$ cat config.mk
export PLATFORM = ihp-sg13g2
export DESIGN_NAME = mem_port_arbiter
export DESIGN_NICKNAME = d
export VERILOG_FILES = /design/src/rtl/mem_port_arbiter.sv
export SDC_FILE = /design/constraint.sdc
export NUM_CORES = 1
export LEC_CHECK = 0
export ABC_AREA = 1
export BUFFER_PORTS_ARGS = -buffer_cell sg13g2_buf_4
export CORE_ASPECT_RATIO = 0.8
export CORE_MARGIN = 24
export CORE_UTILIZATION = 54
export CTS_BUF_LIST = sg13g2_buf_8 sg13g2_buf_16
export DETAILED_ROUTE_END_ITERATION = 8
export PLACE_DENSITY = 0.91
export SETUP_SLACK_MARGIN = 0.4
export SLEW_MARGIN = 20
export SYNTH_ARGS = -nofsm -noshare
export SYNTH_HDL_FRONTEND = slang
export SYNTH_SLANG_ARGS = --single-unit
$ cat constraint.sdc
create_clock -name clk -period 2.59 [get_ports clk]
set_input_delay 0.3885 -clock clk [delete_from_list [all_inputs] [get_ports clk]]
set_output_delay 0.3885 -clock clk [all_outputs]
set_load 0.02 [all_outputs]
$ cat src/rtl/mem_port_arbiter.sv
// Arbitrates the single-ported unified memory between instruction fetch (IF) and load/store (LS).
// One access in flight at a time; read data returns to the requester that issued it.
module mem_port_arbiter #(
  parameter int ADDR_W  = 12,
  parameter int DATA_W  = 48,
  parameter int MEM_LAT = 2
) (
  input  logic              clk,
  input  logic              reset,
  input  logic              if_req,
  input  logic [ADDR_W-1:0] if_adr,
  output logic              if_gnt,
  output logic              if_rvalid,
  output logic [DATA_W-1:0] if_rdata,
  input  logic              ls_req,
  input  logic              ls_we,
  input  logic [ADDR_W-1:0] ls_adr,
  input  logic [DATA_W-1:0] ls_wdata,
  output logic              ls_gnt,
  output logic              ls_rvalid,
  output logic [DATA_W-1:0] ls_rdata,
  output logic              memread,
  output logic              memwrite,
  output logic [ADDR_W-1:0] adr,
  output logic [DATA_W-1:0] writedata,
  input  logic [DATA_W-1:0] memdata,
  output logic              busy
);

  localparam int         CNT_W = 4;
  localparam logic [CNT_W-1:0] LAT = CNT_W'(MEM_LAT);

  typedef enum logic [1:0] {
    IDLE  = 2'd0,
    ISSUE = 2'd1,
    WAIT  = 2'd2
  } state_t;

  state_t             state_q, state_d;
  logic               owner_ls_q, owner_ls_d;
  logic               rd_q, rd_d;
  logic               last_ls_q, last_ls_d;
  logic [CNT_W-1:0]   cnt_q, cnt_d;
  logic               pick_ls;

  logic               memread_d, memwrite_d;
  logic [ADDR_W-1:0]  adr_d;
  logic [DATA_W-1:0]  writedata_d;
  logic               if_gnt_d, ls_gnt_d;
  logic               if_rvalid_d, ls_rvalid_d;
  logic [DATA_W-1:0]  if_rdata_d, ls_rdata_d;
  logic               busy_d;

  always_ff @(posedge clk or negedge reset) begin
    if (!reset) begin
      state_q    <= IDLE;
      owner_ls_q <= 1'b0;
      rd_q       <= 1'b0;
      last_ls_q  <= 1'b1;
      cnt_q      <= '0;
    end else begin
      state_q    <= state_d;
      owner_ls_q <= owner_ls_d;
      rd_q       <= rd_d;
      last_ls_q  <= last_ls_d;
      cnt_q      <= cnt_d;
    end
  end

  always_comb begin
    state_d     = state_q;
    owner_ls_d  = owner_ls_q;
    rd_d        = rd_q;
    last_ls_d   = last_ls_q;
    cnt_d       = cnt_q;
    pick_ls     = 1'b0;
    memread_d   = 1'b0;
    memwrite_d  = 1'b0;
    adr_d       = adr;
    writedata_d = writedata;
    if_gnt_d    = 1'b0;
    ls_gnt_d    = 1'b0;
    if_rvalid_d = 1'b0;
    ls_rvalid_d = 1'b0;
    if_rdata_d  = if_rdata;
    ls_rdata_d  = ls_rdata;

    case (state_q)
      IDLE: begin
        if (if_req || ls_req) begin
          // On a tie the side that did not win last time goes first.
          pick_ls     = ls_req && (!if_req || !last_ls_q);
          owner_ls_d  = pick_ls;
          last_ls_d   = pick_ls;
          rd_d        = pick_ls ? !ls_we : 1'b1;
          memread_d   = pick_ls ? !ls_we : 1'b1;
          memwrite_d  = pick_ls && ls_we;
          adr_d       = pick_ls ? ls_adr : if_adr;
          writedata_d = (pick_ls && ls_we) ? ls_wdata : '0;
          if_gnt_d    = !pick_ls;
          ls_gnt_d    = pick_ls;
          state_d     = ISSUE;
        end
      end
      ISSUE: begin
        if (rd_q) begin
          cnt_d   = LAT;
          state_d = WAIT;
        end else begin
          state_d = IDLE;
        end
      end
      WAIT: begin
        cnt_d = cnt_q - 1'b1;
        // memdata is valid in the cycle the counter would step to zero.
        if (cnt_q <= 4'd1) begin
          cnt_d   = '0;
          state_d = IDLE;
          if (owner_ls_q) begin
            ls_rdata_d  = memdata;
            ls_rvalid_d = 1'b1;
          end else begin
            if_rdata_d  = memdata;
            if_rvalid_d = 1'b1;
          end
        end
      end
      default: state_d = IDLE;
    endcase

    busy_d = (state_d != IDLE);
  end

  always_ff @(posedge clk or negedge reset) begin
    if (!reset) begin
      memread   <= 1'b0;
      memwrite  <= 1'b0;
      adr       <= '0;
      writedata <= '0;
      if_gnt    <= 1'b0;
      ls_gnt    <= 1'b0;
      if_rvalid <= 1'b0;
      ls_rvalid <= 1'b0;
      if_rdata  <= '0;
      ls_rdata  <= '0;
      busy      <= 1'b0;
    end else begin
      memread   <= memread_d;
      memwrite  <= memwrite_d;
      adr       <= adr_d;
      writedata <= writedata_d;
      if_gnt    <= if_gnt_d;
      ls_gnt    <= ls_gnt_d;
      if_rvalid <= if_rvalid_d;
      ls_rvalid <= ls_rvalid_d;
      if_rdata  <= if_rdata_d;
      ls_rdata  <= ls_rdata_d;
      busy      <= busy_d;
    end
  end

endmodule

$ cat ihp-sg13g2_excerpts/config.mk
# Excerpt of ihp-sg13g2/config.mk
# The design's config.mk overrides what is set with ?=.
export DONT_USE_CELLS += \
sg13g2_lgcp_1 \
sg13g2_sighold \
sg13g2_slgcp_1 \
sg13g2_dfrbp_2
export MIN_ROUTING_LAYER    ?= Metal2
export MAX_ROUTING_LAYER    ?= Metal5
$ cat ihp-sg13g2_excerpts/tech.lef
# Excerpt of ihp-sg13g2/lef/sg13g2_tech.lef
LAYER Metal2
  TYPE ROUTING ;
  DIRECTION VERTICAL ;
  PITCH 0.48 ;
  WIDTH 0.20 ;
END Metal2
LAYER Metal3
  TYPE ROUTING ;
  DIRECTION HORIZONTAL ;
  PITCH 0.42 ;
  WIDTH 0.20 ;
END Metal3
LAYER Metal4
  TYPE ROUTING ;
  DIRECTION VERTICAL ;
  PITCH 0.48 ;
  WIDTH 0.20 ;
END Metal4
LAYER Metal5
  TYPE ROUTING ;
  DIRECTION HORIZONTAL ;
  PITCH 0.42 ;
  WIDTH 0.20 ;
END Metal5
# Excerpt of ihp-sg13g2/lef/sg13g2_stdcell.lef
SITE CoreSite
  CLASS CORE ;
  SIZE 0.48 BY 3.78 ;
END CoreSite
$ cat ihp-sg13g2_excerpts/setRC.tcl
# Excerpt of ihp-sg13g2/setRC.tcl
# kohm/um and pF/um, for estimates until the routed wires are extracted.
set_layer_rc -layer Metal2 -resistance 2.53519E-03 -capacitance 1.69121E-04
set_layer_rc -layer Metal3 -resistance 1.54329E-03 -capacitance 1.82832E-04
set_layer_rc -layer Metal4 -resistance 6.31424E-04 -capacitance 1.66454E-04
set_layer_rc -layer Metal5 -resistance 6.84051E-04 -capacitance 8.57431E-05
set_wire_rc -signal -resistance 2.07259E-03 -capacitance 1.73072E-04
set_wire_rc -clock -resistance 2.48603E-03 -capacitance 1.44812E-04
$ cat ihp-sg13g2_excerpts/cells.lib
/* An excerpt, not the whole library; the values are those that the flow read. It holds, for a
   selection of cell families, the type with the most instances after synthesis. Some cells of the
   worst setup path after synthesis are included. Some of that path's arcs have their delay table,
   in full. Everything else is left out. */
/* ihp-sg13g2/lib/sg13g2_stdcell_typ_1p20V_25C.lib */
library (sg13g2_stdcell_typ_1p20V_25C) {
  delay_model : table_lookup;
  capacitive_load_unit (1,pf);
  leakage_power_unit : "1pW";
  time_unit : "1ns";
  voltage_unit : "1V";
  input_threshold_pct_fall : 50;
  input_threshold_pct_rise : 50;
  nom_temperature : 25;
  nom_voltage : 1.2;
  output_threshold_pct_fall : 50;
  output_threshold_pct_rise : 50;
  slew_lower_threshold_pct_fall : 20;
  slew_lower_threshold_pct_rise : 20;
  slew_upper_threshold_pct_fall : 80;
  slew_upper_threshold_pct_rise : 80;
  operating_conditions (sg13g2_stdcell_typ_1p20V_25C) {
    process : 1;
    temperature : 25;
    voltage : 1.2;
  }
  lu_table_template (TIMING_DELAY_7x7ds1) {
    variable_1 : input_net_transition;
    variable_2 : total_output_net_capacitance;
  }
  cell (sg13g2_dfrbpq_1) {
    area : 48.9888;
    cell_leakage_power : 510.516;
    pin (Q) {
      direction : "output";
      function : "IQ";
    }
    pin (CLK) {
      direction : "input";
      capacitance : 0.00276968;
      rise_capacitance : 0.00296935;
      fall_capacitance : 0.00253673;
    }
    pin (D) {
      direction : "input";
      capacitance : 0.00141962;
      rise_capacitance : 0.00140953;
      fall_capacitance : 0.00142972;
    }
    pin (RESET_B) {
      direction : "input";
      capacitance : 0.00508666;
      rise_capacitance : 0.00509659;
      fall_capacitance : 0.00507838;
    }
    ff (IQ,IQN) {
      clear : "RESET_B'";
      clocked_on : "CLK";
      next_state : "D";
    }
  }
  cell (sg13g2_nand2_1) {
    area : 7.2576;
    cell_leakage_power : 81.2456;
    pin (Y) {
      direction : "output";
      function : "!(A*B)";
      timing () {
        related_pin : "A";
        timing_sense : negative_unate;
        timing_type : combinational;
        cell_fall (TIMING_DELAY_7x7ds1) {
          index_1 ("0.0186, 0.0966, 0.174, 0.3294, 0.6408, 1.263, 2.5074");
          index_2 ("0.001, 0.0234, 0.039, 0.0648, 0.108, 0.18, 0.3");
          values ( \
            "0.0301493, 0.124142, 0.187883, 0.29313, 0.469409, 0.762919, 1.25192", \
            "0.0529312, 0.165599, 0.230177, 0.335584, 0.511926, 0.805905, 1.2946", \
            "0.0657727, 0.201198, 0.27019, 0.377409, 0.55381, 0.84744, 1.33675", \
            "0.083334, 0.257155, 0.338092, 0.455491, 0.636576, 0.930417, 1.41947", \
            "0.108238, 0.339725, 0.442995, 0.58445, 0.789091, 1.09727, 1.58804", \
            "0.142924, 0.458353, 0.594399, 0.778627, 1.03151, 1.38982, 1.91688", \
            "0.191579, 0.617376, 0.80621, 1.05328, 1.38733, 1.84044, 2.47157" \
          );
        }
      }
    }
    pin (A) {
      direction : "input";
      capacitance : 0.00288593;
      rise_capacitance : 0.00292764;
      fall_capacitance : 0.00284422;
    }
    pin (B) {
      direction : "input";
      capacitance : 0.00297812;
      rise_capacitance : 0.00309603;
      fall_capacitance : 0.0028602;
    }
  }
  cell (sg13g2_nor2_1) {
    area : 7.2576;
    pin (Y) {
      direction : "output";
      function : "!(A+B)";
      timing () {
        related_pin : "B";
        timing_sense : negative_unate;
        timing_type : combinational;
        cell_fall (TIMING_DELAY_7x7ds1) {
          index_1 ("0.0186, 0.0966, 0.174, 0.3294, 0.6408, 1.263, 2.5074");
          index_2 ("0.001, 0.0234, 0.039, 0.0648, 0.108, 0.18, 0.3");
          values ( \
            "0.0219387, 0.0737406, 0.108211, 0.165142, 0.260506, 0.419373, 0.68405", \
            "0.0431965, 0.119781, 0.157191, 0.215366, 0.310773, 0.469518, 0.734276", \
            "0.0545436, 0.154157, 0.198188, 0.261703, 0.359724, 0.518755, 0.783124", \
            "0.0688692, 0.205559, 0.262306, 0.339533, 0.449556, 0.615191, 0.880689", \
            "0.0873237, 0.280785, 0.358076, 0.459941, 0.597672, 0.790102, 1.0737", \
            "0.10902, 0.384406, 0.495475, 0.63532, 0.822689, 1.06863, 1.40788", \
            "0.131103, 0.515321, 0.67762, 0.882984, 1.14255, 1.48329, 1.92656" \
          );
        }
      }
    }
    pin (A) {
      direction : "input";
      capacitance : 0.00304068;
      rise_capacitance : 0.00301218;
      fall_capacitance : 0.00306918;
    }
    pin (B) {
      direction : "input";
      capacitance : 0.00291906;
      rise_capacitance : 0.00299277;
      fall_capacitance : 0.00284534;
    }
  }
  cell (sg13g2_o21ai_1) {
    area : 9.072;
    cell_leakage_power : 126.64;
    pin (Y) {
      direction : "output";
      function : "!((A1+A2)*B1)";
      timing () {
        related_pin : "A2";
        timing_sense : negative_unate;
        timing_type : combinational;
        cell_rise (TIMING_DELAY_7x7ds1) {
          index_1 ("0.0186, 0.0966, 0.174, 0.3294, 0.6408, 1.263, 2.5074");
          index_2 ("0.001, 0.0234, 0.039, 0.0648, 0.108, 0.18, 0.3");
          values ( \
            "0.0584838, 0.216364, 0.323736, 0.501108, 0.797254, 1.29094, 2.11355", \
            "0.0878974, 0.251992, 0.359716, 0.537206, 0.834034, 1.32767, 2.1505", \
            "0.108542, 0.286795, 0.394957, 0.572486, 0.869307, 1.3633, 2.186", \
            "0.138326, 0.351492, 0.466028, 0.646014, 0.942668, 1.43697, 2.25916", \
            "0.182284, 0.454787, 0.590403, 0.787454, 1.09313, 1.58775, 2.4096", \
            "0.246029, 0.602823, 0.773941, 1.01491, 1.36082, 1.8818, 2.7062", \
            "0.341258, 0.812032, 1.03885, 1.34698, 1.78162, 2.39048, 3.28783" \
          );
        }
      }
    }
    pin (A1) {
      direction : "input";
      capacitance : 0.00337155;
      rise_capacitance : 0.00346418;
      fall_capacitance : 0.00327892;
    }
    pin (A2) {
      direction : "input";
      capacitance : 0.0033406;
      rise_capacitance : 0.00352754;
      fall_capacitance : 0.00315366;
    }
    pin (B1) {
      direction : "input";
      capacitance : 0.00320963;
      rise_capacitance : 0.00329962;
      fall_capacitance : 0.00311964;
    }
  }
}
The excerpt's cells in the synthesized netlist
Cells by type
  nand2_1: number 220, area of all instances 1596.7 sq um
  dfrbpq_1: number 172, area of all instances 8426.1 sq um
  o21ai_1: number 149, area of all instances 1351.7 sq um
  nor2_1: number 7, area of all instances 50.8 sq um
  other types (15): number 161, area of all instances 1437.0 sq um
  total: number 709, area of all instances 12862.3 sq um

Cell delays on the worst setup path before layout
No wires, ideal clock.
Launch
  path type: input to register
  input arrival: 0.3885 ns
Arc by arc
  buf_8: timing arc A->X, edge in and out rise->rise, slew at the input 0.0000 ns, load capacitance 0.0176 pF, arc delay 0.0533 ns, output arrival 0.4418 ns
  nor2_1: timing arc B->Y, edge in and out rise->fall, slew at the input 0.0215 ns, load capacitance 0.0058 pF, arc delay 0.0341 ns, output arrival 0.4759 ns
  nor2_2: timing arc A->Y, edge in and out fall->rise, slew at the input 0.0261 ns, load capacitance 0.0198 pF, arc delay 0.0983 ns, output arrival 0.5742 ns
  buf_8: timing arc A->X, edge in and out rise->rise, slew at the input 0.1008 ns, load capacitance 0.0330 pF, arc delay 0.1078 ns, output arrival 0.6820 ns
  buf_4: timing arc A->X, edge in and out rise->rise, slew at the input 0.0334 ns, load capacitance 0.0293 pF, arc delay 0.1019 ns, output arrival 0.7839 ns
  nand2_1: timing arc A->Y, edge in and out rise->fall, slew at the input 0.0465 ns, load capacitance 0.0032 pF, arc delay 0.0480 ns, output arrival 0.8319 ns
  o21ai_1: timing arc A2->Y, edge in and out fall->rise, slew at the input 0.0358 ns, load capacitance 0.0014 pF, arc delay 0.0679 ns, output arrival 0.8998 ns
End of the path
  data arrival time: 0.8998 ns
  required time: 2.4630 ns
  slack: 1.5632 ns

==> impl_metrics.py <==
metrics = {
    "outcome": {
        "result_of_the_run": "finished with violations",
        "failed_checks": "fanout limit",
    },
    "clock_network": {
        "cts.sink_count": 172,
        "tritoncts": "built",
        "cts_setup_buffers": 0,
        "cts.path.max_buffers": 3,
        "cts_htree_levels": 5,
        "cts_inserted_buffers": 49,
        "cts_resized": 0,
        "ctsHoldBuffers": 0,
        "clkLatencyLatePin_ps": 360,
        "clkTransAtPathRegs_ps": 30,
        "clk_root_buffer_cell": "sg13g2_buf_8",
    },
    "sta": {
        "fanout_violations": 1,
        "worst_hold_slack_ps": 199,
        "finalCritPeriodShare_pct": 62.0,
        "skew_ps": 7.91,
        "timing.max_slew.rel_slack_pct": 90.5,
        "timing.final.max_slew_violations": 0,
        "setup_viol_count_final": 0,
        "timing.setup.tns_ps": 0,
        "max_clock_freq_mhz": 623,
        "final-hold-violation-count": 0,
        "unrepaired_setup_endpoints_after_global_routing": "false",
        "layout_min_cycle_time_ps": 1610,
        "timing_worst_slew_pin_value_ps": 237,
    },
    "place": {
        "detailed_place_hpwl_um": 28200,
        "number_of_buffers_added_on_ports": 287,
        "gpl.final_weighted_congestion": 0.546,
    },
    "pwr": {
        "cell_area_power_density_nw_per_um2": 620,
        "internal-power_uw": 8430,
        "switching_share_pct": 27.2,
        "pwr-share-seq_pct": 48.0,
        "portion_of_total_power_attributed_to_combinational_logic_pct": 28.7,
        "power.share.clock_pct": 23.3,
        "power.leakage_uw": 0.455,
        "total_switching_power_uw": 3150,
        "vdd.ir_drop.worst_mv": 7.23,
    },
    "grt": {
        "grt_overflow_total": 0,
        "first_global_vias": 6523,
        "grt_start_max_net_pins": 17,
        "antenna_violations_before_repair": 0,
        "first_pass_grt_wire_length_um": 51800,
        "grt.total_usage_pct": 11.4,
    },
    "synthesis": {
        "syn_area_um2": 12900,
        "netlist.top_cell.by_area": "sg13g2_dfrbpq_1",
        "yosys-top-cells-count": "sg13g2_nand2_1 (220), sg13g2_dfrbpq_1 (172), sg13g2_o21ai_1 (149), sg13g2_inv_1 (65), sg13g2_buf_2 (26)",
        "yosys.area_share.xor_xnor_pct": 0.113,
        "synth.yosys.seq_area_share_pct": 65.5,
        "post_synth_mux_area_share_pct": 0,
        "syn_inst": 709,
        "synth_comb_area_leader": "simple AND/OR/NAND/NOR gates",
        "fraction_of_synthesized_cell_area_taken_by_the_top_area_cell_type_pct": 65.5,
        "yosys_warnings": 1,
        "syn-mean-instance-area_um2": 18.1,
        "synth_ff_type": "sg13g2_dfrbpq_1",
        "netlist_top_cells_area": "sg13g2_dfrbpq_1 (66%), sg13g2_nand2_1 (12%), sg13g2_o21ai_1 (11%)",
        "synth.distinct_cells": 19,
        "synth_most_common_cell": "sg13g2_nand2_1",
        "synth_simple_gate_area_share_pct": 16.1,
        "synth_seq_cells": 172,
        "synthesis.nets": 834,
        "synth_compound_area_share_pct": 10.8,
    },
    "floorplanning": {
        "floorplan.tapcells": 0,
        "die_w_um": 221,
        "fp-row-count": 35,
        "coreArea_um2": 22800,
        "design.die.area_um2": 41000,
        "starting_density_of_the_core_pct": 56.4,
        "num_io_pins": 288,
        "die-height_um": 186,
    },
    "setup_path": {
        "timing.reg2reg.setup_slack_ps": 980,
        "worst-setup-path-type": "reg -> reg",
        "worstSetupEndpoint": "writedata[30]",
        "worstPathArrival_ps": 1830,
        "critical_path.startpoint": "state_q[1]",
        "wp_data_required_ps": 2820,
        "worstSetupStartpointType": "flop",
        "timing.rr.end": "writedata[30]",
        "reg2reg_depth": 9,
        "timing.critical_path.fanout_max": 8,
        "cp-end-kind": "flop",
        "reg2reg_from": "state_q[1]",
    },
    "routing": {
        "metal4WireLength_um": 1510,
        "route.antenna.remaining_nets": 0,
        "postRouteWirelength_um": 35600,
        "remaining_drc_errors": 0,
        "via_per_inst": 5.93,
        "drt-initial-drc-count": 468,
        "wl_per_cell_um": 32.3,
        "detail_route.first_pass.iterations": 5,
        "metal2Wirelength_um": 21600,
        "dr_wl_metal3_um": 12500,
        "vias": 6533,
    },
    "finish": {
        "finalNetCount": 1217,
        "fillCellCount": 788,
        "synthToLayoutAreaGrowth_pct": 45.1,
        "drive_gt1_share_pct": 31.0,
        "antenna-diode-count": 0,
    },
    "run": {
        "drv.max_cap_violation_count": 0,
    },
    "hold_path": {
        "timing.hold.worst.class": "in -> reg",
    },
}
power by group through the flow:
| stage | Combinational, µW | Clock, µW | Sequential [µW] |
|---|---|---|---|
| 2_1_floorplan | 936 | 0 | 6050 |
| 3_3_place_gp | 3190 | 0 | 5530 |
| 3_5_place_dp | 3300 | 0 | 5570 |
| 4_1_cts | 3350 | 2710 | 5560 |
| 5_1_grt | 3570 | 2830 | 5640 |
| 6_report | 3330 | 2700 | 5550 |
final cells by class:
cell class	instances	area [µm²]	share of cell area, %
sequential	172	8430	45.1
clock buffer	49	1500	8.06
timing repair buffer	378	4830	25.9
multi-input combinational	424	3470	18.6
inverter	67	368	1.97
clock inverter	12	65.3	0.350
per-layer routing:
layer / GRT usage (%) / vias to the layer above / share of wire, %
Metal5: 0 / - / 0
Metal4: 0.251 / 0 / 4.2
Metal3: 14.4 / 215 / 35
Metal2: 33.2 / 3116 / 61
Metal1: - / 3202 / -
worst min path at each step:
stage | startpoint | endpoint | cells after the start
detailed placement | writedata[0] | writedata[0] | 2
global placement | if_rdata[30] | if_rdata[30] | 2
finish | ls_wdata[26] | writedata[26] | 3
floorplan | cnt_q[3] | cnt_q[3] | 2
CTS | ls_wdata[7] | writedata[7] | 3
global route | ls_wdata[31] | writedata[31] | 3
per-stage QoR:
step | util (%) | setup slack, ps | total power (µW) | instances | area (µm²)
after floorplan | - | 1560 | 6990 | 709 | 12900
after global placement | 75.0 | 991 | 8720 | 1041 | 17100
after detailed placement | 75.0 | 817 | 8860 | 1041 | 17100
after CTS | 81.9 | 1020 | 11600 | 1102 | 18700
after global routing | 81.9 | 854 | 12000 | 1102 | 18700
final | 81.9 | 985 | 11600 | 1102 | 18700
critical path, stage by stage, from the launching register on:
cell and delay, ps:
sg13g2_dfrbpq_1 200, sg13g2_inv_1 50, sg13g2_nand2_2 80, sg13g2_nor2_2 120, sg13g2_buf_1 180, sg13g2_buf_1 220
sg13g2_buf_1 220, sg13g2_buf_1 210, sg13g2_nand2_1 100, sg13g2_o21ai_1 110
cell usage in the layout (no fill, tap or decap):
cell type / n
sg13g2_o21ai_1: 149
sg13g2_nor3_1: 2
sg13g2_nor2_1: 7
sg13g2_buf_8: 33
sg13g2_nand2_2: 2
sg13g2_nand3_1: 25
sg13g2_buf_16: 16
sg13g2_nor3_2: 1
sg13g2_a21oi_1: 4
sg13g2_buf_1: 91
sg13g2_nor2_2: 1
sg13g2_inv_1: 77
sg13g2_inv_2: 2
sg13g2_buf_4: 287
sg13g2_xor2_1: 1
sg13g2_dfrbpq_1: 172
sg13g2_nand4_1: 11
sg13g2_nand2_1: 220
sg13g2_nand2b_1: 1
flip-flops by register name, indices dropped and copies added (netlist names):
name and count:
rd_q 1, ls_rdata 48, adr 12, if_rvalid 1, if_rdata 48, memwrite 1
cnt_q 4, last_ls_q 1, state_q 2, memread 1, if_gnt 1, ls_rvalid 1
owner_ls_q 1, writedata 48, busy 1, ls_gnt 1
cells by family (layout without fill, tap and decap cells):
kind of cell / after synthesis / count (layout)
xor gates and xnor gates: 1 / 1
AOI/OAI and AO/OA: 153 / 153
buffers and inverters: 113 / 506
DFF: 172 / 172
and+or+nand+nor: 270 / 270
(Power assumes the default switching activity.)
